## config.mk

```make
export PLATFORM = asap7
export DESIGN_NAME = seq_alu_core
export DESIGN_NICKNAME = d
export VERILOG_FILES = /design/src/rtl/alu_pkg.sv /design/src/rtl/seq_multiplier.sv /design/src/rtl/seq_alu_core.sv
export SDC_FILE = /design/constraint.sdc
export NUM_CORES = 1
export LEC_CHECK = 0
export BUFFER_PORTS_ARGS = -buffer_cell BUFx2_ASAP7_75t_R
export CORE_UTILIZATION = 37
export CORNER = TC
export CTS_BUF_LIST = BUFx2_ASAP7_75t_R
export DETAILED_ROUTE_END_ITERATION = 10
export PLACE_DENSITY_LB_ADDON = 0.2
export SETUP_SLACK_MARGIN = 5.0
export SLEW_MARGIN = 20
export SYNTH_ARGS = -nofsm -noshare
export SYNTH_HDL_FRONTEND = slang
export SYNTH_SLANG_ARGS = --single-unit
```

## constraint.sdc

```tcl
# times in ps, capacitances in fF
create_clock -name clk -period 1374 [get_ports clk]
set_input_delay 206.1 -clock clk [delete_from_list [all_inputs] [get_ports clk]]
set_output_delay 206.1 -clock clk [all_outputs]
set_load 3 [all_outputs]
```

## src/rtl/alu_pkg.sv

```systemverilog
// Shared opcode encodings and FSM state type for the sequential ALU core.
package alu_pkg;

   localparam logic [7:0] OP_NOP = 8'd0;
   localparam logic [7:0] OP_ADD = 8'd1;
   localparam logic [7:0] OP_SUB = 8'd2;
   localparam logic [7:0] OP_MUL = 8'd3;
   localparam logic [7:0] OP_AND = 8'd4;
   localparam logic [7:0] OP_OR  = 8'd5;
   localparam logic [7:0] OP_NOT = 8'd6;
   localparam logic [7:0] OP_XOR = 8'd7;
   localparam logic [7:0] OP_INC = 8'd8;
   localparam logic [7:0] OP_DEC = 8'd9;
   localparam logic [7:0] OP_ROR = 8'd10;
   localparam logic [7:0] OP_ROL = 8'd11;
   localparam logic [7:0] OP_RSH = 8'd12;
   localparam logic [7:0] OP_LSH = 8'd13;

   typedef enum logic {
      ST_IDLE     = 1'b0,
      ST_MUL_BUSY = 1'b1
   } state_t;

endpackage

```

## src/rtl/seq_multiplier.sv

```systemverilog
// Iterative unsigned shift-add multiplier: one partial product per cycle,
// WIDTH cycles after start, with a one-cycle done pulse and a held product.
module seq_multiplier #(
   parameter int WIDTH = 8
) (
   input  logic                 clk,
   input  logic                 rst_n,
   input  logic                 start,
   input  logic [WIDTH-1:0]     a,
   input  logic [WIDTH-1:0]     b,
   output logic                 busy,
   output logic                 done,
   output logic [2*WIDTH-1:0]   product
);

   localparam int CW = $clog2(WIDTH);
   localparam logic [CW-1:0] LAST_CNT = CW'(WIDTH - 1);
   localparam logic [CW-1:0] ONE_CNT  = CW'(1);

   logic [2*WIDTH-1:0] acc_r;
   logic [2*WIDTH-1:0] mcand_r;
   logic [WIDTH-1:0]   mplier_r;
   logic [CW-1:0]      count_r;
   logic               busy_r;
   logic               done_r;
   logic [2*WIDTH-1:0] product_r;
   logic [2*WIDTH-1:0] next_acc_s;

   // Partial-product accumulate for the current multiplier LSB.
   always_comb begin
      next_acc_s = acc_r;
      if (mplier_r[0]) begin
         next_acc_s = acc_r + mcand_r;
      end else begin
         next_acc_s = acc_r;
      end
   end

   // Operand load on start, then one shift-add step per cycle until the last bit.
   always_ff @(posedge clk or negedge rst_n) begin
      if (!rst_n) begin
         acc_r     <= {(2*WIDTH){1'b0}};
         mcand_r   <= {(2*WIDTH){1'b0}};
         mplier_r  <= {WIDTH{1'b0}};
         count_r   <= {CW{1'b0}};
         busy_r    <= 1'b0;
         done_r    <= 1'b0;
         product_r <= {(2*WIDTH){1'b0}};
      end else begin
         done_r <= 1'b0;
         if (start && !busy_r) begin
            acc_r    <= {(2*WIDTH){1'b0}};
            mcand_r  <= {{WIDTH{1'b0}}, a};
            mplier_r <= b;
            count_r  <= {CW{1'b0}};
            busy_r   <= 1'b1;
         end else if (busy_r) begin
            acc_r    <= next_acc_s;
            mcand_r  <= {mcand_r[2*WIDTH-2:0], 1'b0};
            mplier_r <= {1'b0, mplier_r[WIDTH-1:1]};
            count_r  <= count_r + ONE_CNT;
            if (count_r == LAST_CNT) begin
               busy_r    <= 1'b0;
               done_r    <= 1'b1;
               product_r <= next_acc_s;
            end else begin
               busy_r    <= 1'b1;
            end
         end else begin
            busy_r <= 1'b0;
         end
      end
   end

   assign busy    = busy_r;
   assign done    = done_r;
   assign product = product_r;

endmodule

```

## src/rtl/seq_alu_core.sv

```systemverilog
// Registered ALU core with valid/ready handshakes on both sides. Single-cycle
// opcodes load the output register on the accept edge; MUL is handed to the
// iterative multiplier and its product loads the output register on completion.
module seq_alu_core
   import alu_pkg::*;
#(
   parameter int WIDTH = 8
) (
   input  logic                 clk,
   input  logic                 rst_n,
   input  logic                 in_valid,
   output logic                 in_ready,
   input  logic [7:0]           instruction,
   input  logic [WIDTH-1:0]     op1,
   input  logic [WIDTH-1:0]     op2,
   output logic                 out_valid,
   input  logic                 out_ready,
   output logic [2*WIDTH-1:0]   out,
   output logic                 carry_flag,
   output logic                 parity_flag,
   output logic                 zero_flag,
   output logic                 eq_flag,
   output logic                 gt_flag,
   output logic                 illegal_op
);

   localparam logic [WIDTH-1:0] ONE_W = WIDTH'(1);

   state_t             state_r;
   logic [2*WIDTH-1:0] out_r;
   logic               out_valid_r;
   logic               carry_r;
   logic               parity_r;
   logic               zero_r;
   logic               eq_r;
   logic               gt_r;
   logic               illegal_r;

   logic               accept_s;
   logic               mul_start_s;
   logic               mul_busy_s;
   logic               mul_done_s;
   logic [2*WIDTH-1:0] mul_product_s;
   logic               load_s;
   logic [WIDTH:0]     sum_s;
   logic [WIDTH:0]     diff_s;
   logic [2*WIDTH-1:0] alu_res_s;
   logic               alu_carry_s;
   logic               alu_illegal_s;
   logic [2*WIDTH-1:0] next_out_s;
   logic               next_carry_s;

   function automatic logic [2*WIDTH-1:0] zext(input logic [WIDTH-1:0] v);
      return {{WIDTH{1'b0}}, v};
   endfunction

   function automatic logic calc_parity(input logic [2*WIDTH-1:0] v);
      return ^v;
   endfunction

   assign in_ready    = (state_r == ST_IDLE) & ~mul_busy_s & (~out_valid_r | out_ready);
   assign accept_s    = in_valid & in_ready;
   assign mul_start_s = accept_s & (instruction == OP_MUL);
   assign load_s      = (accept_s & (instruction != OP_MUL))
                      | ((state_r == ST_MUL_BUSY) & mul_done_s);

   seq_multiplier #(.WIDTH(WIDTH)) u_mul (
      .clk     (clk),
      .rst_n   (rst_n),
      .start   (mul_start_s),
      .a       (op1),
      .b       (op2),
      .busy    (mul_busy_s),
      .done    (mul_done_s),
      .product (mul_product_s)
   );

   // Single-cycle opcode decode; carry defaults to its held value for logic ops.
   always_comb begin
      sum_s         = {1'b0, op1} + {1'b0, op2};
      diff_s        = {1'b0, op1} - {1'b0, op2};
      alu_res_s     = {(2*WIDTH){1'b0}};
      alu_carry_s   = carry_r;
      alu_illegal_s = 1'b0;
      case (instruction)
         OP_NOP: begin alu_res_s = out_r;                                  alu_carry_s = carry_r;        end
         OP_ADD: begin alu_res_s = zext(sum_s[WIDTH-1:0]);                 alu_carry_s = sum_s[WIDTH];   end
         OP_SUB: begin alu_res_s = zext(diff_s[WIDTH-1:0]);                alu_carry_s = diff_s[WIDTH];  end
         OP_MUL: begin alu_res_s = {(2*WIDTH){1'b0}};                      alu_carry_s = 1'b0;           end
         OP_AND: begin alu_res_s = zext(op1 & op2);                        alu_carry_s = carry_r;        end
         OP_OR:  begin alu_res_s = zext(op1 | op2);                        alu_carry_s = carry_r;        end
         OP_NOT: begin alu_res_s = zext(~op1);                             alu_carry_s = carry_r;        end
         OP_XOR: begin alu_res_s = zext(op1 ^ op2);                        alu_carry_s = carry_r;        end
         OP_INC: begin alu_res_s = zext(op1 + ONE_W);                      alu_carry_s = &op1;           end
         OP_DEC: begin alu_res_s = zext(op1 - ONE_W);                      alu_carry_s = ~|op1;          end
         OP_ROR: begin alu_res_s = zext({op1[0], op1[WIDTH-1:1]});         alu_carry_s = op1[0];         end
         OP_ROL: begin alu_res_s = zext({op1[WIDTH-2:0], op1[WIDTH-1]});   alu_carry_s = op1[WIDTH-1];   end
         OP_RSH: begin alu_res_s = zext({1'b0, op1[WIDTH-1:1]});           alu_carry_s = op1[0];         end
         OP_LSH: begin alu_res_s = zext({op1[WIDTH-2:0], 1'b0});           alu_carry_s = op1[WIDTH-1];   end
         default: begin
            alu_res_s     = {(2*WIDTH){1'b0}};
            alu_carry_s   = carry_r;
            alu_illegal_s = 1'b1;
         end
      endcase
   end

   // Select what the output register loads: the multiplier product or the ALU result.
   always_comb begin
      next_out_s   = alu_res_s;
      next_carry_s = alu_carry_s;
      if (state_r == ST_MUL_BUSY) begin
         next_out_s   = mul_product_s;
         next_carry_s = 1'b0;
      end else begin
         next_out_s   = alu_res_s;
         next_carry_s = alu_carry_s;
      end
   end

   // FSM plus output register stage; a held result is never overwritten until consumed.
   always_ff @(posedge clk or negedge rst_n) begin
      if (!rst_n) begin
         state_r     <= ST_IDLE;
         out_r       <= {(2*WIDTH){1'b0}};
         out_valid_r <= 1'b0;
         carry_r     <= 1'b0;
         parity_r    <= 1'b0;
         zero_r      <= 1'b0;
         eq_r        <= 1'b0;
         gt_r        <= 1'b0;
         illegal_r   <= 1'b0;
      end else begin
         case (state_r)
            ST_IDLE: begin
               if (mul_start_s) begin
                  state_r <= ST_MUL_BUSY;
               end else begin
                  state_r <= ST_IDLE;
               end
            end
            ST_MUL_BUSY: begin
               if (mul_done_s) begin
                  state_r <= ST_IDLE;
               end else begin
                  state_r <= ST_MUL_BUSY;
               end
            end
            default: state_r <= ST_IDLE;
         endcase

         if (accept_s) begin
            eq_r      <= (op1 == op2);
            gt_r      <= (op1 > op2);
            illegal_r <= alu_illegal_s;
         end else begin
            eq_r      <= eq_r;
            gt_r      <= gt_r;
            illegal_r <= illegal_r;
         end

         if (load_s) begin
            out_r       <= next_out_s;
            carry_r     <= next_carry_s;
            parity_r    <= calc_parity(next_out_s);
            zero_r      <= (next_out_s == {(2*WIDTH){1'b0}});
            out_valid_r <= 1'b1;
         end else if (out_ready) begin
            out_valid_r <= 1'b0;
         end else begin
            out_valid_r <= out_valid_r;
         end
      end
   end

   assign out         = out_r;
   assign out_valid   = out_valid_r;
   assign carry_flag  = carry_r;
   assign parity_flag = parity_r;
   assign zero_flag   = zero_r;
   assign eq_flag     = eq_r;
   assign gt_flag     = gt_r;
   assign illegal_op  = illegal_r;

endmodule

```

==> results.md, run 1 <==
* Worst skew pair latency at 74 ps
* Root buf cell: BUFx2
* FMAX at 1510 MHz
* P_sw at 0.123 mW
* Seq cells post-synth at 85
* Max transition margin at 0.239
* Total power at 0.291 mW
* H-tree levels at 3
* Slew @ Worst Pin at 244 ps
* Vias in the first global route at 6471
* Worst hold start: u_mul.acc_r[15]$_DFFE_PN0P_
* # resized after CTS at 0
* Area grow syn2layout at 9.46%
* Hold Buf Count CTS at 0
* Combinational share of power at 0.503
* CTS tree: built
* Die span in y at 18.5 um
* Final worst setup slack at 712 ps
* Iter 0 DRT Violations at 166
* CTS Buffer Depth at 2
* Synth top cells by count: INVx1 (96), DFFASRHQNx1 (85), AO21x1 (50), XNOR2x2 (50), AND2x2 (46)
* Clock sinks at 85
* GRT Overall Usage at 0.0830
* Synth cell types at 40
* Vias per Instance at 7.59
* CP max-delay cell: OR5x2
* Pre-CTS WS at 638 ps
* Seq/Total Area, Yosys at 0.320
* Drt total wl at 2370 um
* Pwr dens at 2640 nW/um2
* Post-Syn Area per Cell at 0.133 um2
* Synthesized area at 101 um2
* First-pass GRT wire length at 3610 um
* Clock Pin Slew Worst Setup and Hold Paths at 49 ps
* Placer Congestion at 0.613
* Leak at 80.9 nW
* Cell mode on critical path: XNOR2x1
* Fin cells at 987
* Placed Cells at 971
* Period utilisation layout at 0.482
* Internal power at 0.168 mW
* M2 wire length at 993 um
* Die Footprint at 342 um2
* Routed Antenna Nets at 0
* Crit path from: instruction[5]
* Crit-path max FO at 14
* Crit-path leading delay family: XOR/XNOR gates
* Final setup vio count at 0
* WP data arrival at 717 ps
* DRC viols at 0
* Starting density of the core at 0.378
* Buf/Inv on CP at 2
* Seq pwr share at 0.358
* Final min period at 662 ps
* Remaining Overflow, GRT at 0
* Setup Skew at 8.66 ps
* Top area cells in the synthesized netlist: DFFASRHQNx1 (32%), XNOR2x2 (8.0%), AO21x1 (4.3%)
* Sum of negative setup slack at 0 ps
* Clk pwr share at 0.139
* M4 wire length at 200 um
* Core ar. at 266 um2
* Crit Path Category: in -> reg
* Ys async rst share at 1.00
* Ant diodes at 0
* Worst r2r src: u_mul.mcand_r[0]$_DFFE_PN0P_
* Worst Path Required at 1430 ps
* Proportion of layout cells with a drive suffix above 1 at 0.326
* Cells along the critical path: BUFx2, OR4x1, OR5x2, INVx1, FAx1, XNOR2x2, XNOR2x1, NAND2x1, AO32x1, XNOR2x2, XNOR2x2, XNOR2x1, XNOR2x1, XNOR2x1, OA21x2
* Max-slew violation count at 0
* DR WL M3 at 1120 um
* DRT Pass-1 Iters at 4
* Final HPWL DP at 1730 um
* CP startpoint kind: primary input
* Setup crit end kind: flop
* Sw Ratio at 0.423
* Largest net degree at the start of global routing at 67
* Placed cell area at 108 um2
* Ports at 52
* Area leader, netlist: DFFASRHQNx1
* RSZ-0062 raised after global routing: false
* Worst min path class: reg -> reg
* Ys Warns at 1
* Fillcell total at 1458
* CTS Buf Count at 9
* PortBufs at 51
* Total number of vias at 7488
* Most frequent cell after synthesis: INVx1
* Outcome: completed
* Primary FF master, synth: DFFASRHQNx1
* Wire per inst at 2.40 um
* Critical Path Max Stage Delay at 90 ps
* Cells after Synth at 758
* Post-CTS Setup Bufs at 0
* Worst vdd ir at 0.00105 V
* Row cnt at 60
* NumNets Final at 898
* Die X-Extent at 18.5 um
* Yosys top cell area share at 0.320
* Post-route design area at 110 um2
* Hold Vio Cnt, Final at 0
* Max-cap violation count at 0
[stage by stage]
| stage | utilization | hold WS, ps |
|---|---|---|
| detailed placement | 0.407 | 56.6 |
| CTS | 0.414 | 54.3 |
| floorplan | - | 54.8 |
| finish | 0.414 | 53.7 |
| global placement | 0.407 | 56.0 |
| global route | 0.414 | 57.3 |
[placed cells by master (no fill, tap or decap), types with 16 or more instances in the layout]
cell          n
TIEHIx1      85
NAND2x1      41
AO221x1      16
AO21x1       50
AND2x2       46
OAI21x1      25
INVx1        96
OR2x2        18
XNOR2x2      50
OA211x2      25
BUFx2        59
OA21x2       23
NOR2x1       34
OR3x1        27
DFFASRHQNx1  85
MAJx2        19
AND3x1       24
[power by group through the flow]
stage	clock network, mW	registers [mW]	logic [mW]
detailed placement	0	0.107	0.147
global placement	0	0.107	0.146
floorplan	0	0.101	0.134
global route	0.0435	0.106	0.154
finish	0.0404	0.104	0.146
CTS	0.0415	0.104	0.147
[sequential cells by signal, indices dropped and copies added (netlist names)]
name,cells
u_mul.acc_r,16
state_r,1
u_mul.mplier_r,8
u_mul.product,16
u_mul.done,1
illegal_op,1
zero_flag,1
parity_flag,1
carry_flag,1
gt_flag,1
eq_flag,1
u_mul.count_r,3
u_mul.busy,1
out_valid,1
u_mul.mcand_r,16
out,16
[worst register-to-register path, delay by kind of cell (launching register included)]
kind	cells	stage delay, ps
fa+ha+maj	6	187
compound gates	5	134
flops	1	92
xor+xnor	2	65
simple gates	2	53
buf+inv	2	39
[routing by layer]
metal / global-route usage / share of wire / up-vias
M7: 0 / 0 / -
M6: 0 / 0 / 0
M5: 0.0196 / 0.026 / 0
M4: 0.0152 / 0.084 / 55
M3: 0.157 / 0.47 / 417
M2: 0.215 / 0.42 / 4298
M1: - / - / 2718
[path summary, 6_finish.rpt]
path                                                 end  slack (ps)  depth (start not counted)
max                              parity_flag$_DFFE_PN0P_         712                         15
min                          u_mul.acc_r[15]$_DFFE_PN0P_          54                          1
max reg2reg                u_mul.product[14]$_DFFE_PN0P_         789                         17
min reg2reg                  u_mul.acc_r[15]$_DFFE_PN0P_          54                          1
max in group asynchronous  u_mul.mplier_r[5]$_DFFE_PN0P_        1102                          2
min in group asynchronous            out[15]$_DFFE_PN0P_         121                          1
[area by class of cell]
type / count / area, um2 / area share
Clock buffer: 9 / 0.656 / 0.00596
Clock inverter: 7 / 1.15 / 0.0105
Inverter: 96 / 4.20 / 0.0381
Multi-Input combinational cell: 531 / 60.7 / 0.551
Sequential cell: 85 / 32.2 / 0.293
Tap cell: 120 / 3.50 / 0.0318
Tie cell: 85 / 3.72 / 0.0338
Timing Repair Buffer: 54 / 3.99 / 0.0363
[cells by family after synthesis]
logic type,share of synthesized area
simple gates,0.209
flops,0.320
compound gates,0.237
fa+ha+maj,0.0410
xor+xnor,0.116
buf+inv,0.0761
other cells,0.000435
(Power assumes the default switching activity.)
==> run 2, diff against run 1 <==
--- a/config.mk
+++ b/config.mk
@@ -5,6 +5,7 @@
 export SDC_FILE = /design/constraint.sdc
 export NUM_CORES = 1
 export LEC_CHECK = 0
+export ABC_AREA = 1
 export BUFFER_PORTS_ARGS = -buffer_cell BUFx2_ASAP7_75t_R
 export CORE_UTILIZATION = 37
 export CORNER = TC
==> constraint.sdc (replaced) <==
# times in ps, capacitances in fF
create_clock -name clk -period 590 [get_ports clk]
set_input_delay 88.5 -clock clk [delete_from_list [all_inputs] [get_ports clk]]
set_output_delay 88.5 -clock clk [all_outputs]
set_load 3 [all_outputs]
==> run 2 against run 1 <==
  * Clock power increased by 130%
  * Critical path depth decreased by 3
  * Final area increased by 12%
  * Count of clock-buffer cells in the layout unchanged
  * Wire length increased by 11%
  * Hold slack got worse by 27 ps
  * First-iteration DRC count increased by 53%
  * Total power increased by 120%
  * Sequential share of layout area decreased by 3.2 points
  * Register-to-register slack got worse by 680 ps
  * Critical path type is now reg -> reg
  * Critical endpoint unchanged
==> results.md, run 2 <==
* H-tree levels at 3 (unchanged)
* Final min period at 481 ps
* Area leader, netlist: DFFASRHQNx1
* DRC viols at 0 (unchanged)
* Fin cells at 1179 (+19%)
* DRT Pass-1 Iters at 5 (+1)
* Ports at 52 (unchanged)
* Total number of vias at 8269 (+10%)
* Yosys top cell area share at 0.287 (-0.0334)
* Sw Ratio at 0.456 (+0.0332)
* CTS Buf Count at 9 (unchanged)
* Root buf cell: BUFx2
* Cells along the critical path: INVx2, NOR2x1, AOI21x1, XOR2x2, XOR2x2, XNOR2x2, OAI21x1, NAND2x1, XOR2x1, AOI21x1, OAI21x1, NAND2x2
* Clk pwr share at 0.144 (+0.005)
* Post-layout util at 0.411 (-0.00284)
* Worst skew pair latency at 77 ps (+3 ps)
* Placed Cells at 1163 (+20%)
* Crit-path max FO at 17 (+3)
* Critical Path Max Stage Delay at 114 ps (+24 ps)
* Internal power at 0.354 mW (+110%)
* Primary FF master, synth: DFFASRHQNx1
* Seq cells post-synth at 85 (unchanged)
* Die Footprint at 377 um2 (+10%)
* Worst vdd ir at 0.00162 V (+54%)
* Max transition margin at 0.360 (+0.122)
* Crit Path Category: reg -> reg
* Worst min path class: in -> async
* Sum of negative setup slack at 0 ps (unchanged)
* # resized after CTS at 0 (unchanged)
* Crit-path leading delay family: XOR/XNOR gates
* Remaining Overflow, GRT at 0 (unchanged)
* Slew @ Worst Pin at 205 ps (-38.9 ps)
* First-pass GRT wire length at 4080 um (+13%)
* Ys Warns at 1 (unchanged)
* Vias per Instance at 7.01 (-7.6%)
* FMAX at 2080 MHz
* Largest net degree at the start of global routing at 57 (-15%)
* Post-Syn Area per Cell at 0.122 um2 (-8.2%)
* Worst hold slack at 26.2 ps (-27.5 ps)
* Seq pwr share at 0.355 (-0.003)
* CTS Buffer Depth at 2 (unchanged)
* Post-route design area at 124 um2 (+12%)
* Placer Congestion at 0.611 (-0.31%)
* Hold Vio Cnt, Final at 0 (unchanged)
* Buf/Inv on CP at 1 (-1)
* Final worst setup slack at 109 ps (-603 ps)
* Row cnt at 64 (+6.7%)
* Most frequent cell after synthesis: INVx1
* Core ar. at 300 um2 (+13%)
* Proportion of layout cells with a drive suffix above 1 at 0.188 (-0.138)
* Setup crit end kind: flop
* Max-cap violation count at 0 (unchanged)
* Hold Buf Count CTS at 0 (unchanged)
* Drt total wl at 2630 um (+11%)
* Final HPWL DP at 2080 um (+20%)
* Synthesized area at 112 um2 (+12%)
* Total power at 0.650 mW (+120%)
* Combinational share of power at 0.501 (-0.002)
* Commonest non-fill, non-tap cell in the layout: INVx1
* CTS tree: built
* Pwr dens at 5260 nW/um2 (+99%)
* Area grow syn2layout at 10.0%
* Max-slew violation count at 0 (unchanged)
* Top area cells in the synthesized netlist: DFFASRHQNx1 (29%), NOR2x1 (11%), NAND2x1 (6.9%)
* Synth top cells by count: INVx1 (141), NOR2x1 (136), NAND2x1 (89)
* Starting density of the core at 0.374 (-0.00450)
* NumNets Final at 1082 (+20%)
* Ant diodes at 0 (unchanged)
* Worst Path Required at 650 ps (-780 ps)
* Pre-CTS WS at 70.8 ps (-567 ps)
* Wire per inst at 2.23 um (-7.0%)
* Setup Skew at 10.9 ps (+2.28 ps)
* Placed cell area at 122 um2 (+12%)
* Post-CTS Setup Bufs at 0 (unchanged)
* Die X-Extent at 19.4 um (+5.0%)
* Ys async rst share at 1.00 (unchanged)
* Outcome: completed
* Vias in the first global route at 7274 (+12%)
* Period utilisation layout at 0.815
* Final setup vio count at 0 (unchanged)
* Seq/Total Area, Yosys at 0.287 (-0.0334)
* Iter 0 DRT Violations at 254 (+53%)
* Die span in y at 19.4 um (+5.0%)
* Commonest cells after routing, fill and taps aside: INVx1 (141), NOR2x1 (136), NAND2x1 (89)
* GRT Overall Usage at 0.0856 (+0.00264)
* Routed Antenna Nets at 0 (unchanged)
* WP data arrival at 541 ps (-177 ps)
* CP startpoint kind: flop
* RSZ-0062 raised after global routing: false
* P_sw at 0.296 mW (+140%)
* PortBufs at 51 (unchanged)
* Clock sinks at 85 (unchanged)
* Synth cell types at 37 (-7.5%)
* Cells after Synth at 922 (+22%)
* CP max-delay cell: DFFASRHQNx1
* Clock Pin Slew Worst Setup and Hold Paths at 54 ps (+5 ps)
* Leak at 91.0 nW (+12%)
## run 2: cell count changes after synthesis, moves of 17 or more
cell / previous run / this run
AOI21x1: 14 / 62
INVx1: 96 / 141
MAJx2: 19 / 2
NAND2x1: 41 / 89
NAND3x1: 1 / 19
NOR2x1: 34 / 136
OA211x2: 25 / 5
OAI21x1: 25 / 47
XNOR2x2: 50 / 14
XOR2x2: 12 / 29
## run 2: cells by family (layout without fill, tap and decap cells)
group | after synthesis | count (layout) | share of synthesized area
other | 1 | 85 | 0.000389
adder cells (fa/ha/maj) | 10 | 10 | 0.0169
AND/OR/NAND/NOR | 362 | 362 | 0.308
AO/OA/AOI/OAI | 240 | 240 | 0.241
flip-flops | 85 | 85 | 0.287
buffers and inverters | 177 | 222 | 0.0793
XOR/XNOR | 47 | 47 | 0.0676
## run 2: final cells by class
class	count	area [um2]
Fill cell	1612	177
Clock inverter	7	1.12
Tie cell	85	3.72
Multi-Input combinational cell	659	71.1
Clock buffer	9	0.656
Inverter	146	6.46
Tap cell	128	3.73
Sequential cell	85	32.2
Timing Repair Buffer	60	4.52
## run 2: worst paths after layout
path,startpoint,end,slack [ps],cells after the start
max reg2reg,state_r$_DFF_PN0_,parity_flag$_DFFE_PN0P_,109,12
min,rst_n,u_mul.mcand_r[12]$_DFFE_PN0P_,26,1
min reg2reg,u_mul.product[12]$_DFFE_PN0P_,u_mul.product[12]$_DFFE_PN0P_,56,1
max,state_r$_DFF_PN0_,parity_flag$_DFFE_PN0P_,109,12
max in group asynchronous,rst_n,out[2]$_DFFE_PN0P_,432,2
min in group clk,op2[7],u_mul.mplier_r[7]$_DFFE_PN0P_,35,2
## run 2: worst reg2reg max path, stage delays in order (launching register included)
cell,delay (ps)
DFFASRHQNx1,114
INVx2,79
NOR2x1,32
AOI21x1,26
XOR2x2,34
XOR2x2,38
XNOR2x2,42
OAI21x1,15
NAND2x1,16
XOR2x1,28
AOI21x1,16
OAI21x1,15
NAND2x2,15
## run 2: metal layers
layer	up-vias	GRT usage	routed length (um)	part of all wire
M7	-	0	0	0
M6	0	0	0	0
M5	0	0.0163	46	0.017
M4	33	0.0186	205	0.078
M3	365	0.163	1250	0.48
M2	4735	0.219	1130	0.43
M1	3136	-	-	-
## run 2: power groups by stage
stage	Sequential, mW	Combinational, mW	Clock (mW)
final	0.231	0.326	0.0933
after global routing	0.234	0.343	0.101
after CTS	0.231	0.327	0.0946
after detailed placement	0.236	0.326	0
after global placement	0.236	0.325	0
after floorplan	0.227	0.287	0
==> run 3, diff against run 2 <==
--- a/config.mk
+++ b/config.mk
@@ -5,7 +5,7 @@
 export SDC_FILE = /design/constraint.sdc
 export NUM_CORES = 1
 export LEC_CHECK = 0
-export ABC_AREA = 1
+export ABC_AREA = 0
 export BUFFER_PORTS_ARGS = -buffer_cell BUFx2_ASAP7_75t_R
 export CORE_UTILIZATION = 37
 export CORNER = TC
==> constraint.sdc (replaced) <==
# times in ps, capacitances in fF
create_clock -name clk -period 505 [get_ports clk]
set_input_delay 75.75 -clock clk [delete_from_list [all_inputs] [get_ports clk]]
set_output_delay 75.75 -clock clk [all_outputs]
set_load 3 [all_outputs]
==> run 3 against run 2 <==
  * The run now ends with setup timing unresolved
  * Global-route usage down 0.12 points
  * Core utilization rose by 2.4 points
  * Register-to-register slack worse by 120 ps
  * Total power is 26% higher
  * Critical endpoint is now u_mul.product[14]$_DFFE_PN0P_
  * Sequential share of layout area is 1.8 points higher
==> results.md, run 3 (synthesized netlist as in run 1, its figures left out) <==
* Sum of negative setup slack at -29.1 ps (-29.1 ps)
* GRT Overall Usage at 0.0844 (-0.00123)
* Proportion of layout cells with a drive suffix above 1 at 0.371 (+0.183)
* Area grow syn2layout at 14.9%
* Die X-Extent at 18.5 um (-4.8%)
* Commonest non-fill, non-tap cell in the layout: INVx1
* Max-cap violation count at 0 (unchanged)
* Root buf cell: BUFx2
* Max transition margin at 0.278 (-0.0827)
* Worst Path Required at 564 ps (-86 ps)
* Period utilisation layout at 1.03 (+0.216)
* Die Footprint at 342 um2 (-9.4%)
* CTS Buf Count at 9 (unchanged)
* M2 GRT Util at 0.223 (+0.00388)
* First-pass GRT wire length at 3680 um (-9.9%)
* Final min period at 520 ps (+39.6 ps)
* M4 Track Usage GR at 0.0132 (-0.00542)
* Most Crowded Layer GR: M2
* Violated checks: setup timing
* Crit path from: u_mul.mcand_r[0]$_DFFE_PN0P_
* Clk pwr share at 0.137 (-0.007)
* H-tree levels at 3 (unchanged)
* Crit Path Category: reg -> reg
* Pwr dens at 7080 nW/um2 (+35%)
* PortBufs at 51 (unchanged)
* Worst setup path end: u_mul.product[14]$_DFFE_PN0P_
* Placer Congestion at 0.606 (-0.80%)
* Pre-CTS WS at -22.8 ps (-93.6 ps)
* Fillcell total at 1376 (-15%)
* DRT Pass-1 Iters at 6 (+1)
* Post-route design area at 116 um2 (-6.4%)
* WP data arrival at 580 ps (+39 ps)
* Starting density of the core at 0.378 (+0.00450)
* Placed cell area at 113 um2 (-6.9%)
* Seq pwr share at 0.344 (-0.011)
* Drt total wl at 2410 um (-8.6%)
* Die span in y at 18.5 um (-4.8%)
* NumNets Final at 958 (-11%)
* Sw Ratio at 0.419 (-0.0372)
* Worst skew pair latency at 74 ps (-2 ps)
* CTS tree: built
* P_sw at 0.343 mW (+16%)
* Core ar. at 266 um2 (-11%)
* Reg2reg setup slack at -15 ps (-125 ps)
* Slew @ Worst Pin at 231 ps (+26.5 ps)
* Final worst setup slack at -15.4 ps (-125 ps)
* Row cnt at 60 (-6.3%)
* Commonest cells after routing, fill and taps aside: INVx1 (95), DFFASRHQNx1 (85), TIEHIx1 (85)
* DRC viols at 0 (unchanged)
* Worst reg2reg endpoint: u_mul.product[14]$_DFFE_PN0P_
* Worst r2r src: u_mul.mcand_r[0]$_DFFE_PN0P_
* Total number of vias at 7656 (-7.4%)
* Leak at 90.8 nW (-0.21%)
* Hold Vio Cnt, Final at 0 (unchanged)
* Final setup vio count at 2 (+2)
* Routed Antenna Nets at 0 (unchanged)
* Outcome: complete, but fails checks
* CTS Buffer Depth at 2 (unchanged)
* Largest net degree at the start of global routing at 65 (+14%)
* M3 usage at 0.159 (-0.00426)
* Wire per inst at 2.30 um (+2.9%)
* FMAX at 1920 MHz (-7.6%)
* Post-layout util at 0.435 (+0.0236)
* Ant diodes at 0 (unchanged)
* Worst reg2reg path depth at 17 (+5)
* # resized after CTS at 0 (unchanged)
* Setup crit end kind: flop
* CP startpoint kind: flop
* Ports at 52 (unchanged)
* Internal power at 0.476 mW (+35%)
* Vias in the first global route at 6645 (-8.6%)
* Vias per Instance at 7.31 (+4.3%)
* Iter 0 DRT Violations at 222 (-13%)
* Worst min path class: in -> reg
* Final HPWL DP at 1820 um (-13%)
* Clock sinks at 85 (unchanged)
* Worst vdd ir at 0.00319 V (+97%)
* Crit-path max FO at 3 (-14)
* Remaining Overflow, GRT at 0 (unchanged)
* Max-slew violation count at 0 (unchanged)
* Clock Pin Slew Worst Setup and Hold Paths at 49 ps (-6 ps)
* Combinational share of power at 0.519 (+0.018)
* RSZ-0062 raised after global routing: true
* Setup Skew at 9.16 ps (-1.79 ps)
## run 3: changes by cell type in the layout (fill, tap and decap cells not counted), sizes merged, moves of 22 or more
cell	change
XNOR2	+46
NOR2	-107
NAND2	-53
OAI21	-22
BUF	+54
INV	-50
AOI21	-48
## run 3: worst min path at each step
stage                                start                     endpoint  slack (ps)  cells after the start
6_report                         out_ready        out_valid$_DFFE_PN0P_          21                      3
5_1_grt                          out_ready        out_valid$_DFFE_PN0P_          14                      3
4_1_cts                          out_ready        out_valid$_DFFE_PN0P_           2                      2
3_5_place_dp   u_mul.acc_r[15]$_DFFE_PN0P_  u_mul.acc_r[15]$_DFFE_PN0P_          57                      1
3_3_place_gp   u_mul.acc_r[15]$_DFFE_PN0P_  u_mul.acc_r[15]$_DFFE_PN0P_          56                      1
2_1_floorplan                        rst_n       carry_flag$_DFFE_PN0P_          55                      0
## run 3: per-layer routing
metal	routed length, um	vias to the layer above
M1	-	2838
M5	53	0
M6	0	0
M4	198	47
M7	0	-
M3	1110	421
M2	1050	4350
## run 3: layout make-up
cell class                 instances  area [um2]  area share
clock inverter                     7        1.22      0.0106
sequential                        85        32.2       0.279
timing repair buffer             114        9.35      0.0808
tie                               85        3.72      0.0322
multi-input combinational        531        60.7       0.525
clock buffer                       9       0.656     0.00567
tap                              120        3.50      0.0303
inverter                          96        4.23      0.0366
## run 3: what timing repair did
action | in CTS | in global routing
setup endpoints to repair | 2 | 8
pin swaps | 1 | 8
setup buffers | 1 | 4
hold buffers | 0 | 1
endpoints found under the hold margin | 0 | 1
## run 3: critical path, stage by stage (launching register included)
cell,delay (ps)
DFFASRHQNx1,73
NOR2x1,19
FAx1,19
INVx1,17
FAx1,23
INVx1,20
FAx1,24
MAJx2,35
AO221x1,32
OA211x2,38
OA222x2,31
OA21x2,27
MAJx2,29
MAJx2,28
XNOR2x2,27
AND2x4,20
XNOR2x2,29
AO21x1,18
## run 3: power groups by stage
stage / registers (mW) / logic (mW) / clock network [mW]
6_report: 0.282 / 0.425 / 0.112
5_1_grt: 0.286 / 0.444 / 0.121
4_1_cts: 0.282 / 0.421 / 0.115
2_1_floorplan: 0.274 / 0.366 / 0
3_5_place_dp: 0.288 / 0.419 / 0
3_3_place_gp: 0.288 / 0.418 / 0
## run 3: per-stage QoR
stage	hold slack, ps	std cells	total power [mW]
finish	20.5	1047	0.819
global route	13.9	1047	0.851
CTS	1.74	1044	0.818
detailed placement	56.6	1027	0.707
global placement	55.8	1027	0.706
floorplan	54.6	842	0.639
